## config.mk

```make
export PLATFORM = asap7
export DESIGN_NAME = chipout_scheduler
export DESIGN_NICKNAME = d
export VERILOG_FILES = /design/src/rtl/chipout_scheduler.sv
export SDC_FILE = /design/constraint.sdc
export NUM_CORES = 1
export LEC_CHECK = 0
export BUFFER_PORTS_ARGS = -buffer_cell BUFx2_ASAP7_75t_R
export CAP_MARGIN = 5
export CORE_MARGIN = 1
export CORE_UTILIZATION = 50
export CORNER = TC
export CTS_CLUSTER_DIAMETER = 50
export DETAILED_ROUTE_END_ITERATION = 16
export HOLD_SLACK_MARGIN = 8.0
export PLACE_DENSITY = 0.75
export SYNTH_ARGS = -nofsm -noshare
export SYNTH_HDL_FRONTEND = slang
export SYNTH_SLANG_ARGS = --single-unit
```

## constraint.sdc

```tcl
# times in ps, capacitances in fF
create_clock -name CLK -period 400 [get_ports CLK]
set_input_delay 20 -clock CLK [delete_from_list [all_inputs] [get_ports CLK]]
set_output_delay 20 -clock CLK [all_outputs]
set_load 2 [all_outputs]
```

## src/rtl/chipout_scheduler.sv

```systemverilog
// rtl/chipout_scheduler.sv - round-robin scheduler driving the 6-bit chip output bus
//
// Grants one of NREQ word sources at a time, latches its 5-bit word and drives
// databus with a setup / strobe / hold sequence (bit 5 = DATAREADY).
//
// Ports:
//   CLK       in   clock
//   RST       in   asynchronous active-high reset
//   en        in   allow new grants (an ongoing transfer always completes)
//   req       in   [NREQ-1:0] request per source, held until its ack
//   words     in   [5*NREQ-1:0] packed words, source i at [5i+4:5i]
//   ack       out  [NREQ-1:0] one-cycle one-hot grant/capture pulse
//   databus   out  [5:0] word in [4:0], DATAREADY in [5]
//   busy      out  high whenever the FSM is not idle
//   grant_id  out  [2:0] index of the current or most recent grantee
module chipout_scheduler #(
    parameter int NREQ       = 4,
    parameter int SETUP_CYC  = 2,
    parameter int STROBE_CYC = 4,
    parameter int HOLD_CYC   = 2
) (
    input  logic                CLK,
    input  logic                RST,
    input  logic                en,
    input  logic [NREQ-1:0]     req,
    input  logic [5*NREQ-1:0]   words,
    output logic [NREQ-1:0]     ack,
    output logic [5:0]          databus,
    output logic                busy,
    output logic [2:0]          grant_id
);

    typedef enum logic [1:0] {IDLE, SETUP, STROBE, HOLD} state_t;

    state_t          state, state_nxt;
    logic [7:0]      cnt, cnt_nxt;
    logic [2:0]      ptr, ptr_nxt;
    logic [NREQ-1:0] ack_nxt;
    logic [5:0]      databus_nxt;
    logic [2:0]      grant_id_nxt;

    // Zero-extended copies so a 3-bit index never selects past the real vector.
    logic [7:0]      req_ext;
    logic [39:0]     words_ext;
    logic            found;
    logic [2:0]      winner;
    logic [3:0]      idx;
    logic [3:0]      winner_p1;
    logic [4:0]      win_word;

    assign req_ext   = 8'(req);
    assign words_ext = 40'(words);

    // Round-robin search: start at ptr, increase, wrap at NREQ-1 -> 0.
    always_comb begin
        found  = 1'b0;
        winner = 3'd0;
        idx    = 4'd0;
        for (int i = 0; i < NREQ; i++) begin
            idx = {1'b0, ptr} + 4'(i);
            if (idx >= 4'(NREQ)) begin
                idx = idx - 4'(NREQ);
            end
            if (!found && req_ext[idx[2:0]]) begin
                found  = 1'b1;
                winner = idx[2:0];
            end
        end
    end

    assign winner_p1 = {1'b0, winner} + 4'd1;
    assign win_word  = words_ext[winner*5 +: 5];

    always_comb begin
        state_nxt    = state;
        cnt_nxt      = cnt;
        ptr_nxt      = ptr;
        ack_nxt      = '0;
        databus_nxt  = databus;
        grant_id_nxt = grant_id;
        case (state)
            IDLE: begin
                databus_nxt = 6'd0;
                if (en && found) begin
                    state_nxt    = SETUP;
                    cnt_nxt      = 8'(SETUP_CYC - 1);
                    ptr_nxt      = (winner_p1 == 4'(NREQ)) ? 3'd0 : winner_p1[2:0];
                    ack_nxt      = NREQ'(1) << winner;
                    databus_nxt  = {1'b0, win_word};
                    grant_id_nxt = winner;
                end
            end
            SETUP: begin
                if (cnt == 8'd0) begin
                    state_nxt      = STROBE;
                    cnt_nxt        = 8'(STROBE_CYC - 1);
                    databus_nxt[5] = 1'b1;
                end else begin
                    cnt_nxt = cnt - 8'd1;
                end
            end
            STROBE: begin
                if (cnt == 8'd0) begin
                    state_nxt      = HOLD;
                    cnt_nxt        = 8'(HOLD_CYC - 1);
                    databus_nxt[5] = 1'b0;
                end else begin
                    cnt_nxt = cnt - 8'd1;
                end
            end
            HOLD: begin
                if (cnt == 8'd0) begin
                    state_nxt   = IDLE;
                    databus_nxt = 6'd0;
                end else begin
                    cnt_nxt = cnt - 8'd1;
                end
            end
            default: begin
                state_nxt   = IDLE;
                databus_nxt = 6'd0;
            end
        endcase
    end

    // busy is registered from the next state so it tracks the FSM without lag.
    always_ff @(posedge CLK or posedge RST) begin
        if (RST) begin
            state    <= IDLE;
            cnt      <= 8'd0;
            ptr      <= 3'd0;
            ack      <= '0;
            databus  <= 6'd0;
            busy     <= 1'b0;
            grant_id <= 3'd0;
        end else begin
            state    <= state_nxt;
            cnt      <= cnt_nxt;
            ptr      <= ptr_nxt;
            ack      <= ack_nxt;
            databus  <= databus_nxt;
            busy     <= (state_nxt != IDLE);
            grant_id <= grant_id_nxt;
        end
    end

endmodule

```

## Yosys cells after proc, flatten, opt, wreduce, memory -nomap -nowiden

Cells that the tools add are included.

- Bits in registers: 27
- Output and inout bits: 14
- Logic and storage cells: 91

- Add/sub/neg operators: 9
- $mul: 1
- $lt $le $gt $ge: 8
- Equality and inequality tests: 9
- Shift-type cells: 2
- Multiplexer cells: 39
- Reductions and logical operators: 15

Operators with widths:

| cell | number |
|---|---|
| $shiftx A40 B7 Y5 | 1 |
| $mux W8 | 4 |
| $pmux W8 S4 | 1 |
| $mux W3 | 9 |
| $lt A3 B4 Y1 const B | 4 |
| $bmux W1 S3 | 4 |
| $ge A4 B3 Y1 const B | 3 |
| $sub A3 B3 Y3 const B | 4 |
| $mux W1 | 10 |
| $ne A2 B2 Y1 const B | 5 |
| $pmux W5 S2 | 1 |
| $add A3 B1 Y4 const B | 2 |
| $add A3 B2 Y4 const B | 2 |
| $logic_not A8 Y1 | 1 |
| $mux W2 | 4 |
| $mux W4 | 2 |
| $pmux W2 S4 | 1 |
| $sub A8 B1 Y8 const B | 1 |
| $mul A3 B3 Y6 const B | 1 |
| $mux W6 | 1 |
| $reduce_and A2 Y1 | 3 |
| $mux W5 | 1 |
| $eq A2 B2 Y1 const B | 2 |
| $eq A4 B3 Y1 const B | 1 |
| 9 further kinds | 15 |

## Longest topological paths before layout

Gate-level depths: netlist of the first run.

- Depth in word-level cells: 18
- Depth in mapped cells: 6

## Least setup slack after synthesis of the first run

OpenSTA, ideal clock, no wires.

- Path kind: flip-flop to flip-flop
- Start: reg cnt[0]
- End: reg cnt[5]
- Setup time: 25.6 ps
- Arrival time: 235.4 ps
- Data required time: 374.4 ps
- Setup slack: 139.0 ps
- Stages on the path, launching flop included: 6
- Path buffers: 0
- Clock period less this slack: 261.0 ps
- Cells stage by stage: DFFASRHQNx1 AND4x2 AO31x2 NAND2x2 OA211x2 AOI21x1

- Longest elaborated chain between the ends: 3
- Elaborated cells between the ends (all ways): 8

RTL lines:

| element | RTL line | text |
|---|---|---|
| start, declared | 36 | `logic [7:0] cnt, cnt_nxt;` |
| start signal, assigned | 138 | `cnt <= cnt_nxt;` |
| $sub A8 B1 Y8 or $logic_not A8 Y1 (tied branches) | n/a |  |
| $mux W8, or another cell as far along | 112 | `if (cnt == 8'd0) begin` |
| $pmux W8 S4 or $reduce_and A2 Y1 (tied branches) | n/a |  |

Several ways; a longest one is shown, not always the timed one. The select of a mux whose other input is x is not followed.
A chain may end at the register's enable or synchronous reset.

## Worst setup path in the final report of the first run

- Start: reg state[1]
- End: reg cnt[5]

- Longest elaborated chain between the ends: 3
- Elaborated cells between the ends (all ways): 8

RTL lines:

| element | RTL line | text |
|---|---|---|
| start, declared | 35 | `state_t state, state_nxt;` |
| start signal, assigned | 137 | `state <= state_nxt;` |
| $eq A2 B2 Y1 or $logic_not A2 Y1 (tied branches) | 81 | `case (state)` |
| $ne A2 B2 Y1 (no source line) | n/a |  |
| $reduce_and A2 Y1 (no source line) | n/a |  |

Several ways; a longest one is shown, not always the timed one.

==> impl_metrics.ini, run 1 <==
[global_routing]
busiest_layer = M3
grtUsagem3_pct = 15.48
grtUsagem4_pct = 2.831
grt_pass1_wl_um = 695
m2_usage_pct = 13.45
grt_start_max_net_pins = 26
grt.overflow.total = 0
grt_pass1_vias = 1659
grt_usage_pct = 7.077

[power_and_ir_drop]
switching_share_pct = 40.93
powerDensity_nw_per_um2 = 14160
p_seq_share_pct = 34.4
power.switching_w = 0.0001597
share_comb_of_total_power_pct = 57.6
total_power_w = 0.0003903
power.leakage_nw = 17.70
p_clk_share_pct = 8.0
max-vdd-ir-drop_uv = 2879
power.internal_w = 0.0002305

[setup_path]
crit_required_ps = 430
cp_slowest_cell = DFFASRHQNx1
cp-start-kind = flip-flop
critPathTopFamily = simple AND/OR/NAND/NOR gates
critPathCaptureType = flip-flop
r2r-start = state[1]$_DFF_PP0_
slowest_delay_ps = 96
crit_type = flip-flop to flip-flop
crit_buf_inv = 0
cp.arrival_ps = 323
crit_path_max_fanout = 11
setup.worst_path.start = state[1]$_DFF_PP0_
cp_cell_sequence = AND2x4 > NAND3x1 > NAND2x2 > OA211x2 > AOI21x1

[yosys]
synth_flop_cell = DFFASRHQNx1
synth.top_cell.area_share_pct = 43.22
synth_comb_area_leader = compound AO/OA/AOI/OAI gates
async_flop_share_pct = 100.0
netlist_area_um2 = 21.93
synthTopCellsByArea = DFFASRHQNx1 43%, AO21x1 8.8%, OA211x2 7.4%
seq_area_frac_synth_pct = 43.22
synth_top_area_cell = DFFASRHQNx1
ys_types = 28
yosysWarnings = 1
yosys.area_share.xor_xnor_pct = 2.194
synth_compound_area_share_pct = 28.99
synth_simple_gate_area_share_pct = 17.15
ys_ff_latch = 25
synthCells = 162
synth_fa_ha_area_share_pct = 0
syn_avg_cell_area_um2 = 0.1354

[route]
viasPerCell = 6.219
drc_errors = 0
ant_nets = 0
routed_wl_um = 408
first_pass_iters = 4
wl_per_cell_um = 1.468
route.vias.total = 1729
drtIter0Drc = 37

[timing]
period_minus_slack_ps = 293.1
relSlewSlack_pct = 33.12
tightest_slew_ps = 214.0
fin_crit_sh_pct = 73.27
maxSlewViolCount = 0
rsz0062_at_grt = false
hold_viol = 0
timing.fmax_mhz = 3412
finalClockSkew_ps = 5.011
finalSetupViolations = 0
finalSetupTns_ps = 0

[layout]
area_delta_synth_final_pct = 25.67
finalInstanceArea_um2 = 27.56
drive_above_1_share_pct = 39.57
num-nets-final = 258
final_util_pct = 64.55
n_antenna_cell = 0

[floorplanning]
dieArea_um2 = 74.34
rows = 24
die_x_um = 8.622
die_h_um = 8.622
start_util_pct = 51.37
core_area_um2 = 42.69
ios = 41

[clocking]
cts_root_buf = BUFx2
cts_resized = 0
cts_num_sinks = 25
clk_pin_slew_ps = 41
clk_latency_ps = 49
cts_made_buffers = 3
tritoncts = done
clk_path_buf_depth = 2
htree_levels = 1

[place]
io_buffers = 39
hpwl_um = 333.8
place_congestion = 0.5090
placed_area_um2 = 26.68

[worst_hold_path]
hp-class = primary input to flip-flop
min_from = words[7]

[flow_run]
drv_cap = 0

[status]
status = finished, final reports clean
path summary, 6_finish.rpt:
kind,endpoint,slack [ps],depth (start not counted)
setup / recovery,cnt[5]$_DFFE_PP0P_,107,5
max in group asynchronous,cnt[0]$_DFFE_PP0P_,345,2
hold reg to reg,cnt[7]$_DFFE_PP0P_,56,1
min in group asynchronous,cnt[5]$_DFFE_PP0P_,16,2
setup reg to reg,cnt[5]$_DFFE_PP0P_,107,5
hold / removal,databus[2]$_DFFE_PP0P_,11,3
power groups by stage:
stage	logic [W]	registers, W	clock network, W
finish	0.000225	0.000134	0.0000312
global route	0.000235	0.000137	0.0000335
CTS	0.000225	0.000134	0.0000315
detailed placement	0.000223	0.000136	0
global placement	0.000221	0.000136	0
floorplan	0.000199	0.000129	0
per-layer routing:
metal | vias to the layer above | routed length, um
M1 | 672 | -
M7 | - | 0
M4 | 21 | 34
M5 | 0 | 15
M3 | 102 | 212
M2 | 934 | 145
M6 | 0 | 0
Yosys cell counts, types with 3 or more instances:
cell         count
INVx1           28
AND3x1           9
AOI21x1          3
AND4x2           4
BUFx2            5
NOR2x1           8
AO221x1          6
DFFASRHQNx1     25
OA21x2           6
NAND2x1          5
XNOR2x2          3
AND2x2           6
OA211x2         14
AO21x1          22
worst reg2reg max path, stage by stage, from the launching register on:
cell and delay (ps):
DFFASRHQNx1 96, AND2x4 41, NAND3x1 53, NAND2x2 27, OA211x2 44, AOI21x1 13
timing repair:
item	CTS	global route
setup buffers	0	0
endpoints found under the hold margin	7	2
hold buffers	6	2
placed cells by master, fill, tap and decap left out:
master,count
TIEHIx1,25
NAND2x1,5
OAI21x1,2
OA211x2,14
AND2x4,1
OR3x1,1
NOR2x1,8
OR4x1,1
DFFASRHQNx1,25
AND2x2,6
OR2x2,1
NAND2x2,1
AND4x2,4
AOI21x1,3
AO21x1,22
XNOR2x2,3
OA21x2,6
INVx1,28
AO31x2,1
NAND3x1,1
TIELOx1,1
OR2x4,1
AO221x1,6
AND3x1,9
BUFx2,51
AO32x2,2
AO32x1,2
cell families (layout without fill, tap and decap cells):
| family | count (synthesis) | in the layout |
|---|---|---|
| buf+inv | 35 | 79 |
| simple gates | 39 | 39 |
| xor+xnor | 3 | 3 |
| other cells | 2 | 26 |
| flops | 25 | 25 |
| compound gates | 58 | 58 |
registers in the layout (all words and copies together) (netlist names):
| signal | cells |
|---|---|
| grant_id | 2 |
| ptr | 2 |
| cnt | 8 |
| busy | 1 |
| databus | 6 |
| ack | 4 |
| state | 2 |
stage by stage:
| stage | cells | setup slack (ps) | hold slack (ps) |
|---|---|---|---|
| 3_3_place_gp | 266 | 119.5 | 58.82 |
| 6_report | 278 | 106.9 | 10.50 |
| 2_1_floorplan | 186 | 139.0 | 38.32 |
| 4_1_cts | 276 | 109.4 | 9.544 |
| 3_5_place_dp | 266 | 113.7 | 58.59 |
| 5_1_grt | 278 | 94.65 | 8.682 |
final cells by class:
class | instances | area [um^2]
Multi-Input combinational cell | 100 | 10.60
Inverter | 28 | 1.225
Clock buffer | 4 | 0.2916
Timing Repair Buffer | 47 | 3.426
Tie cell | 26 | 1.137
Sequential cell | 25 | 9.477
Tap cell | 48 | 1.400
Fill cell | 235 | 15.13
No activity file was read; power rests on OpenSTA's default activity.
==> inputs of run 2 (changes only) <==
==> constraint.sdc (replaced) <==
# times in ps, capacitances in fF
create_clock -name CLK -period 290 [get_ports CLK]
set_input_delay 14.5 -clock CLK [delete_from_list [all_inputs] [get_ports CLK]]
set_output_delay 14.5 -clock CLK [all_outputs]
set_load 2 [all_outputs]
==> impl_metrics.ini, run 2 (synthesis gave the netlist of run 1 again) <==
[setup_path]
critPathCaptureType = flip-flop
cp-start-kind = flip-flop
crit_type = flip-flop to flip-flop
crit_required_ps = 338
crit_path_max_fanout = 12
cp.arrival_ps = 327

[worst_hold_path]
hp-class = primary input to asynchronous set/reset pin

[clocking]
clk_path_buf_depth = 2
cts_root_buf = BUFx2
cts_made_buffers = 3
clk_pin_slew_ps = 42
htree_levels = 1
tritoncts = done
clk_latency_ps = 50
cts_num_sinks = 25

[layout]
area_delta_synth_final_pct = 31.72
n_antenna_cell = 0
drive_above_1_share_pct = 43.67
nFillCells = 231
multi_input_area_um2 = 10.66
final_util_pct = 67.66
layout_commonest_cell = BUFx2
largest_reg_flops = 8
final_cell_mix = 54 x BUFx2, 28 x INVx1, 25 x DFFASRHQNx1, 25 x TIEHIx1, 22 x AO21x1
regArea_um2 = 9.477
regMostFlops = cnt
num-nets-final = 273
reg.largest.list = cnt x8, databus x6, ack x4

[route]
route.m3.wl_um = 231
drc_errors = 0
wl_per_cell_um = 1.451
routed_wl_um = 425
drtIter0Drc = 41
wl_m4_um = 34
ant_nets = 0
viasPerCell = 6.154
wl_m2_um = 143
first_pass_iters = 3
route.vias.total = 1803

[global_routing]
grt_start_max_net_pins = 26
grt_pass1_vias = 1751
grt.overflow.total = 0
grt_usage_pct = 7.225
grt_pass1_wl_um = 722

[power_and_ir_drop]
share_comb_of_total_power_pct = 62.4
max-vdd-ir-drop_uv = 3926
power.internal_w = 0.0003447
power.switching_w = 0.0002302
switching_share_pct = 40.04
total_power_w = 0.0005749
p_seq_share_pct = 30.0
power.leakage_nw = 19.29
p_clk_share_pct = 7.6
powerDensity_nw_per_um2 = 19910

[place]
hpwl_um = 342.6
pre_cts_ws_ps = 16.37
place_congestion = 0.5153
io_buffers = 39

[timing]
period_minus_slack_ps = 279.6
finalClockSkew_ps = 4.980
hold_ws_ps = 8.082
finalSetupViolations = 0
maxSlewViolCount = 0
rsz0062_at_grt = false
tightest_slew_ps = 217.2
layout_setup_ws_ps = 10.42
fin_crit_sh_pct = 96.41
relSlewSlack_pct = 32.11
finalSetupTns_ps = 0
hold_viol = 0
timing.fmax_mhz = 3577

[floorplanning]
core_area_um2 = 42.69
start_util_pct = 51.37
die_h_um = 8.622
ios = 41
die_x_um = 8.622
dieArea_um2 = 74.34
rows = 24

[flow_run]
drv_cap = 0

[status]
status = finished, final reports clean
## run 2: cell type report
type | count | share of cell area [%]
Sequential cell | 25 | 32.81
Tie cell | 26 | 3.937
Tap cell | 48 | 4.846
Clock buffer | 4 | 1.010
Multi-Input combinational cell | 100 | 36.90
Inverter | 28 | 4.240
Timing Repair Buffer | 62 | 16.25
## run 2: what timing repair did
| item | 4_1_cts | 5_1_grt |
|---|---|---|
| resized for setup | 0 | 1 |
| setup buffers | 0 | 5 |
| hold buffers | 11 | 0 |
| endpoints found under the hold margin | 9 | 0 |
| setup endpoints to repair | 0 | 5 |
## run 2: final timing paths
| path | start | to | slack (ps) | cells after the start |
|---|---|---|---|---|
| max | ptr[0]$_DFFE_PP0P_ | databus[2]$_DFFE_PP0P_ | 10 | 6 |
| max reg2reg | ptr[0]$_DFFE_PP0P_ | databus[2]$_DFFE_PP0P_ | 10 | 6 |
| min | RST | cnt[5]$_DFFE_PP0P_ | 8 | 2 |
| min in group CLK | words[4] | databus[4]$_DFFE_PP0P_ | 16 | 4 |
| max in group asynchronous | RST | cnt[6]$_DFFE_PP0P_ | 238 | 2 |
| min reg2reg | cnt[7]$_DFFE_PP0P_ | cnt[7]$_DFFE_PP0P_ | 53 | 1 |
## run 2: worst max-delay path, cell delays in order (launching register included)
cell and delay (ps):
DFFASRHQNx1 81, AO21x1 32, NAND2x1 37, OAI21x1 43, BUFx3 32, AO21x1 20, AO221x1 30
## run 2: power groups by stage
stage | Combinational [W] | Sequential [W] | Clock [W]
after floorplan | 0.000275 | 0.000178 | 0
after global placement | 0.000335 | 0.000175 | 0
after detailed placement | 0.000339 | 0.000176 | 0
after CTS | 0.000345 | 0.000173 | 0.0000442
after global routing | 0.000374 | 0.000175 | 0.0000466
final | 0.000359 | 0.000172 | 0.0000439
## run 2: layer usage
layer  share of wire, %  GRT usage (%)  vias up
M1                    -              -      702
M2                   34          13.04      991
M3                   54          16.28       94
M4                  8.0          2.722       16
M5                  3.5          2.908        0
M6                    0              0        0
M7                    0              0        -
## run 2: metrics by stage
| step | cell area [um^2] | cells |
|---|---|---|
| finish | 28.88 | 293 |
| global route | 28.88 | 293 |
| CTS | 28.39 | 288 |
| detailed placement | 27.29 | 273 |
| global placement | 27.29 | 273 |
| floorplan | 22.98 | 186 |
==> inputs of run 3 (changes only) <==
--- a/config.mk
+++ b/config.mk
@@ -7,6 +7,7 @@
 export LEC_CHECK = 0
 export BUFFER_PORTS_ARGS = -buffer_cell BUFx2_ASAP7_75t_R
 export CAP_MARGIN = 5
+export CORE_ASPECT_RATIO = 1.1
 export CORE_MARGIN = 1
 export CORE_UTILIZATION = 50
 export CORNER = TC
==> impl_metrics.ini, run 3 (synthesis gave the netlist of run 1 again) <==
[floorplanning]
start_util_pct = 51.86
die_x_um = 8.314
core_area_um2 = 42.28
ios = 41
rows = 25
dieArea_um2 = 74.37
die_h_um = 8.945

[timing]
finalSetupTns_ps = 0
period_minus_slack_ps = 281.5
hold_ws_ps = 11.31
rsz0062_at_grt = false
tightest_slew_ps = 203.2
finalClockSkew_ps = 4.783
fin_crit_sh_pct = 97.08
maxSlewViolCount = 0
finalSetupViolations = 0
relSlewSlack_pct = 36.50
hold_viol = 0
timing.fmax_mhz = 3552

[clocking]
cts_num_sinks = 25
cts_made_buffers = 3
tritoncts = done
clk_pin_slew_ps = 40
cts_root_buf = BUFx2
clk_latency_ps = 49
clk_path_buf_depth = 2
htree_levels = 1

[route]
viasPerCell = 6.003
drc_errors = 0
first_pass_iters = 3
route.m3.wl_um = 245
wl_m4_um = 30
wl_m2_um = 136
wl_per_cell_um = 1.498
drtIter0Drc = 41
routed_wl_um = 436
route.vias.total = 1747
ant_nets = 0

[setup_path]
r2r_end = databus[0]$_DFFE_PP0P_
cp.arrival_ps = 330
crit_required_ps = 338
rrSetupSlack_ps = 8
crit_type = flip-flop to flip-flop
r2r-start = ptr[1]$_DFFE_PP0P_
worstRegToRegCells = 7
cp-start-kind = flip-flop
crit_path_max_fanout = 6
critPathCaptureType = flip-flop

[place]
place_congestion = 0.5076
io_buffers = 39
hpwl_um = 357.7

[layout]
drive_above_1_share_pct = 42.74
reg.largest.list = cnt x8, databus x6, ack x4
regMostFlops = cnt
n_antenna_cell = 0
area_delta_synth_final_pct = 30.65
largest_reg_flops = 8
layout_commonest_cell = BUFx2
final_cell_mix = 54 x BUFx2, 28 x INVx1, 25 x DFFASRHQNx1, 25 x TIEHIx1, 22 x AO21x1
num-nets-final = 269

[power_and_ir_drop]
switching_share_pct = 40.01
power.switching_w = 0.0002307
p_seq_share_pct = 30.1
p_clk_share_pct = 7.4
power.leakage_nw = 19.06
power.internal_w = 0.0003459
share_comb_of_total_power_pct = 62.5
powerDensity_nw_per_um2 = 20130
max-vdd-ir-drop_uv = 4349

[global_routing]
grt_pass1_vias = 1749
grt_pass1_wl_um = 740
grt_start_max_net_pins = 26
grt_usage_pct = 7.818
grt.overflow.total = 0

[worst_hold_path]
hp-class = primary input to asynchronous set/reset pin

[status]
status = finished, final reports clean

[flow_run]
drv_cap = 0
run 3: how the worst max path moves through the flow:
stage / from / end / slack (ps)
after floorplan: cnt[0]$_DFFE_PP0P_ / cnt[5]$_DFFE_PP0P_ / 29
after global placement: ptr[1]$_DFFE_PP0P_ / databus[1]$_DFFE_PP0P_ / 34
after detailed placement: ptr[1]$_DFFE_PP0P_ / databus[2]$_DFFE_PP0P_ / 27
after CTS: ptr[1]$_DFFE_PP0P_ / databus[2]$_DFFE_PP0P_ / 6
after global routing: ptr[1]$_DFFE_PP0P_ / databus[0]$_DFFE_PP0P_ / 0.6
final: ptr[1]$_DFFE_PP0P_ / databus[0]$_DFFE_PP0P_ / 8
run 3: worst max-delay path: stages (launching register included):
cell and delay (ps):
DFFASRHQNx1 86, AND2x2 33, AO21x1 21, AO221x1 39
BUFx3 26, AND2x2 24, AO221x1 30, BUFx2 19
run 3: cell type report:
| cell class | count | area [um^2] |
|---|---|---|
| fillers | 232 | 13.63 |
| inverters | 28 | 1.225 |
| well taps | 50 | 1.458 |
| multi-input cells | 100 | 10.66 |
| clock buffers | 4 | 0.2916 |
| flip-flops and latches | 25 | 9.477 |
| tie cells | 26 | 1.137 |
| repair buffers | 58 | 4.403 |
run 3: power groups by stage:
stage / registers [W] / logic (W) / clock network (W)
after floorplan: 0.000178 / 0.000275 / 0
after global placement: 0.000176 / 0.000336 / 0
after detailed placement: 0.000177 / 0.000342 / 0
after CTS: 0.000174 / 0.000355 / 0.0000440
after global routing: 0.000176 / 0.000379 / 0.0000464
final: 0.000174 / 0.000360 / 0.0000427
run 3: what timing repair did:
| action | 4_1_cts | 5_1_grt |
|---|---|---|
| setup buffers | 0 | 1 |
| hold buffers | 11 | 0 |
| hold endpoints to repair | 8 | 0 |
| setup endpoints to repair | 0 | 5 |
| gates resized for setup | 0 | 1 |
run 3: metrics by stage:
| step | worst slack (ps) | power [W] | utilization (%) | area [um^2] | instances |
|---|---|---|---|---|---|
| floorplan | 29.00 | 0.0004525 | - | 22.98 | 186 |
| global placement | 33.74 | 0.0005122 | 64.69 | 27.35 | 275 |
| detailed placement | 27.45 | 0.0005192 | 64.69 | 27.35 | 275 |
| CTS | 5.533 | 0.0005728 | 67.28 | 28.45 | 290 |
| global route | 0.5616 | 0.0006013 | 67.76 | 28.65 | 291 |
| finish | 8.463 | 0.0005766 | 67.76 | 28.65 | 291 |
run 3: per-layer routing:
layer / global-route usage [%] / part of all wire (%) / vias up
M7: 0 / 0 / -
M6: 0 / 0 / 0
M5: 3.155 / 5.5 / 0
M4: 1.698 / 6.9 / 26
M3: 18.58 / 56 / 85
M2: 14.23 / 31 / 942
M1: - / - / 694
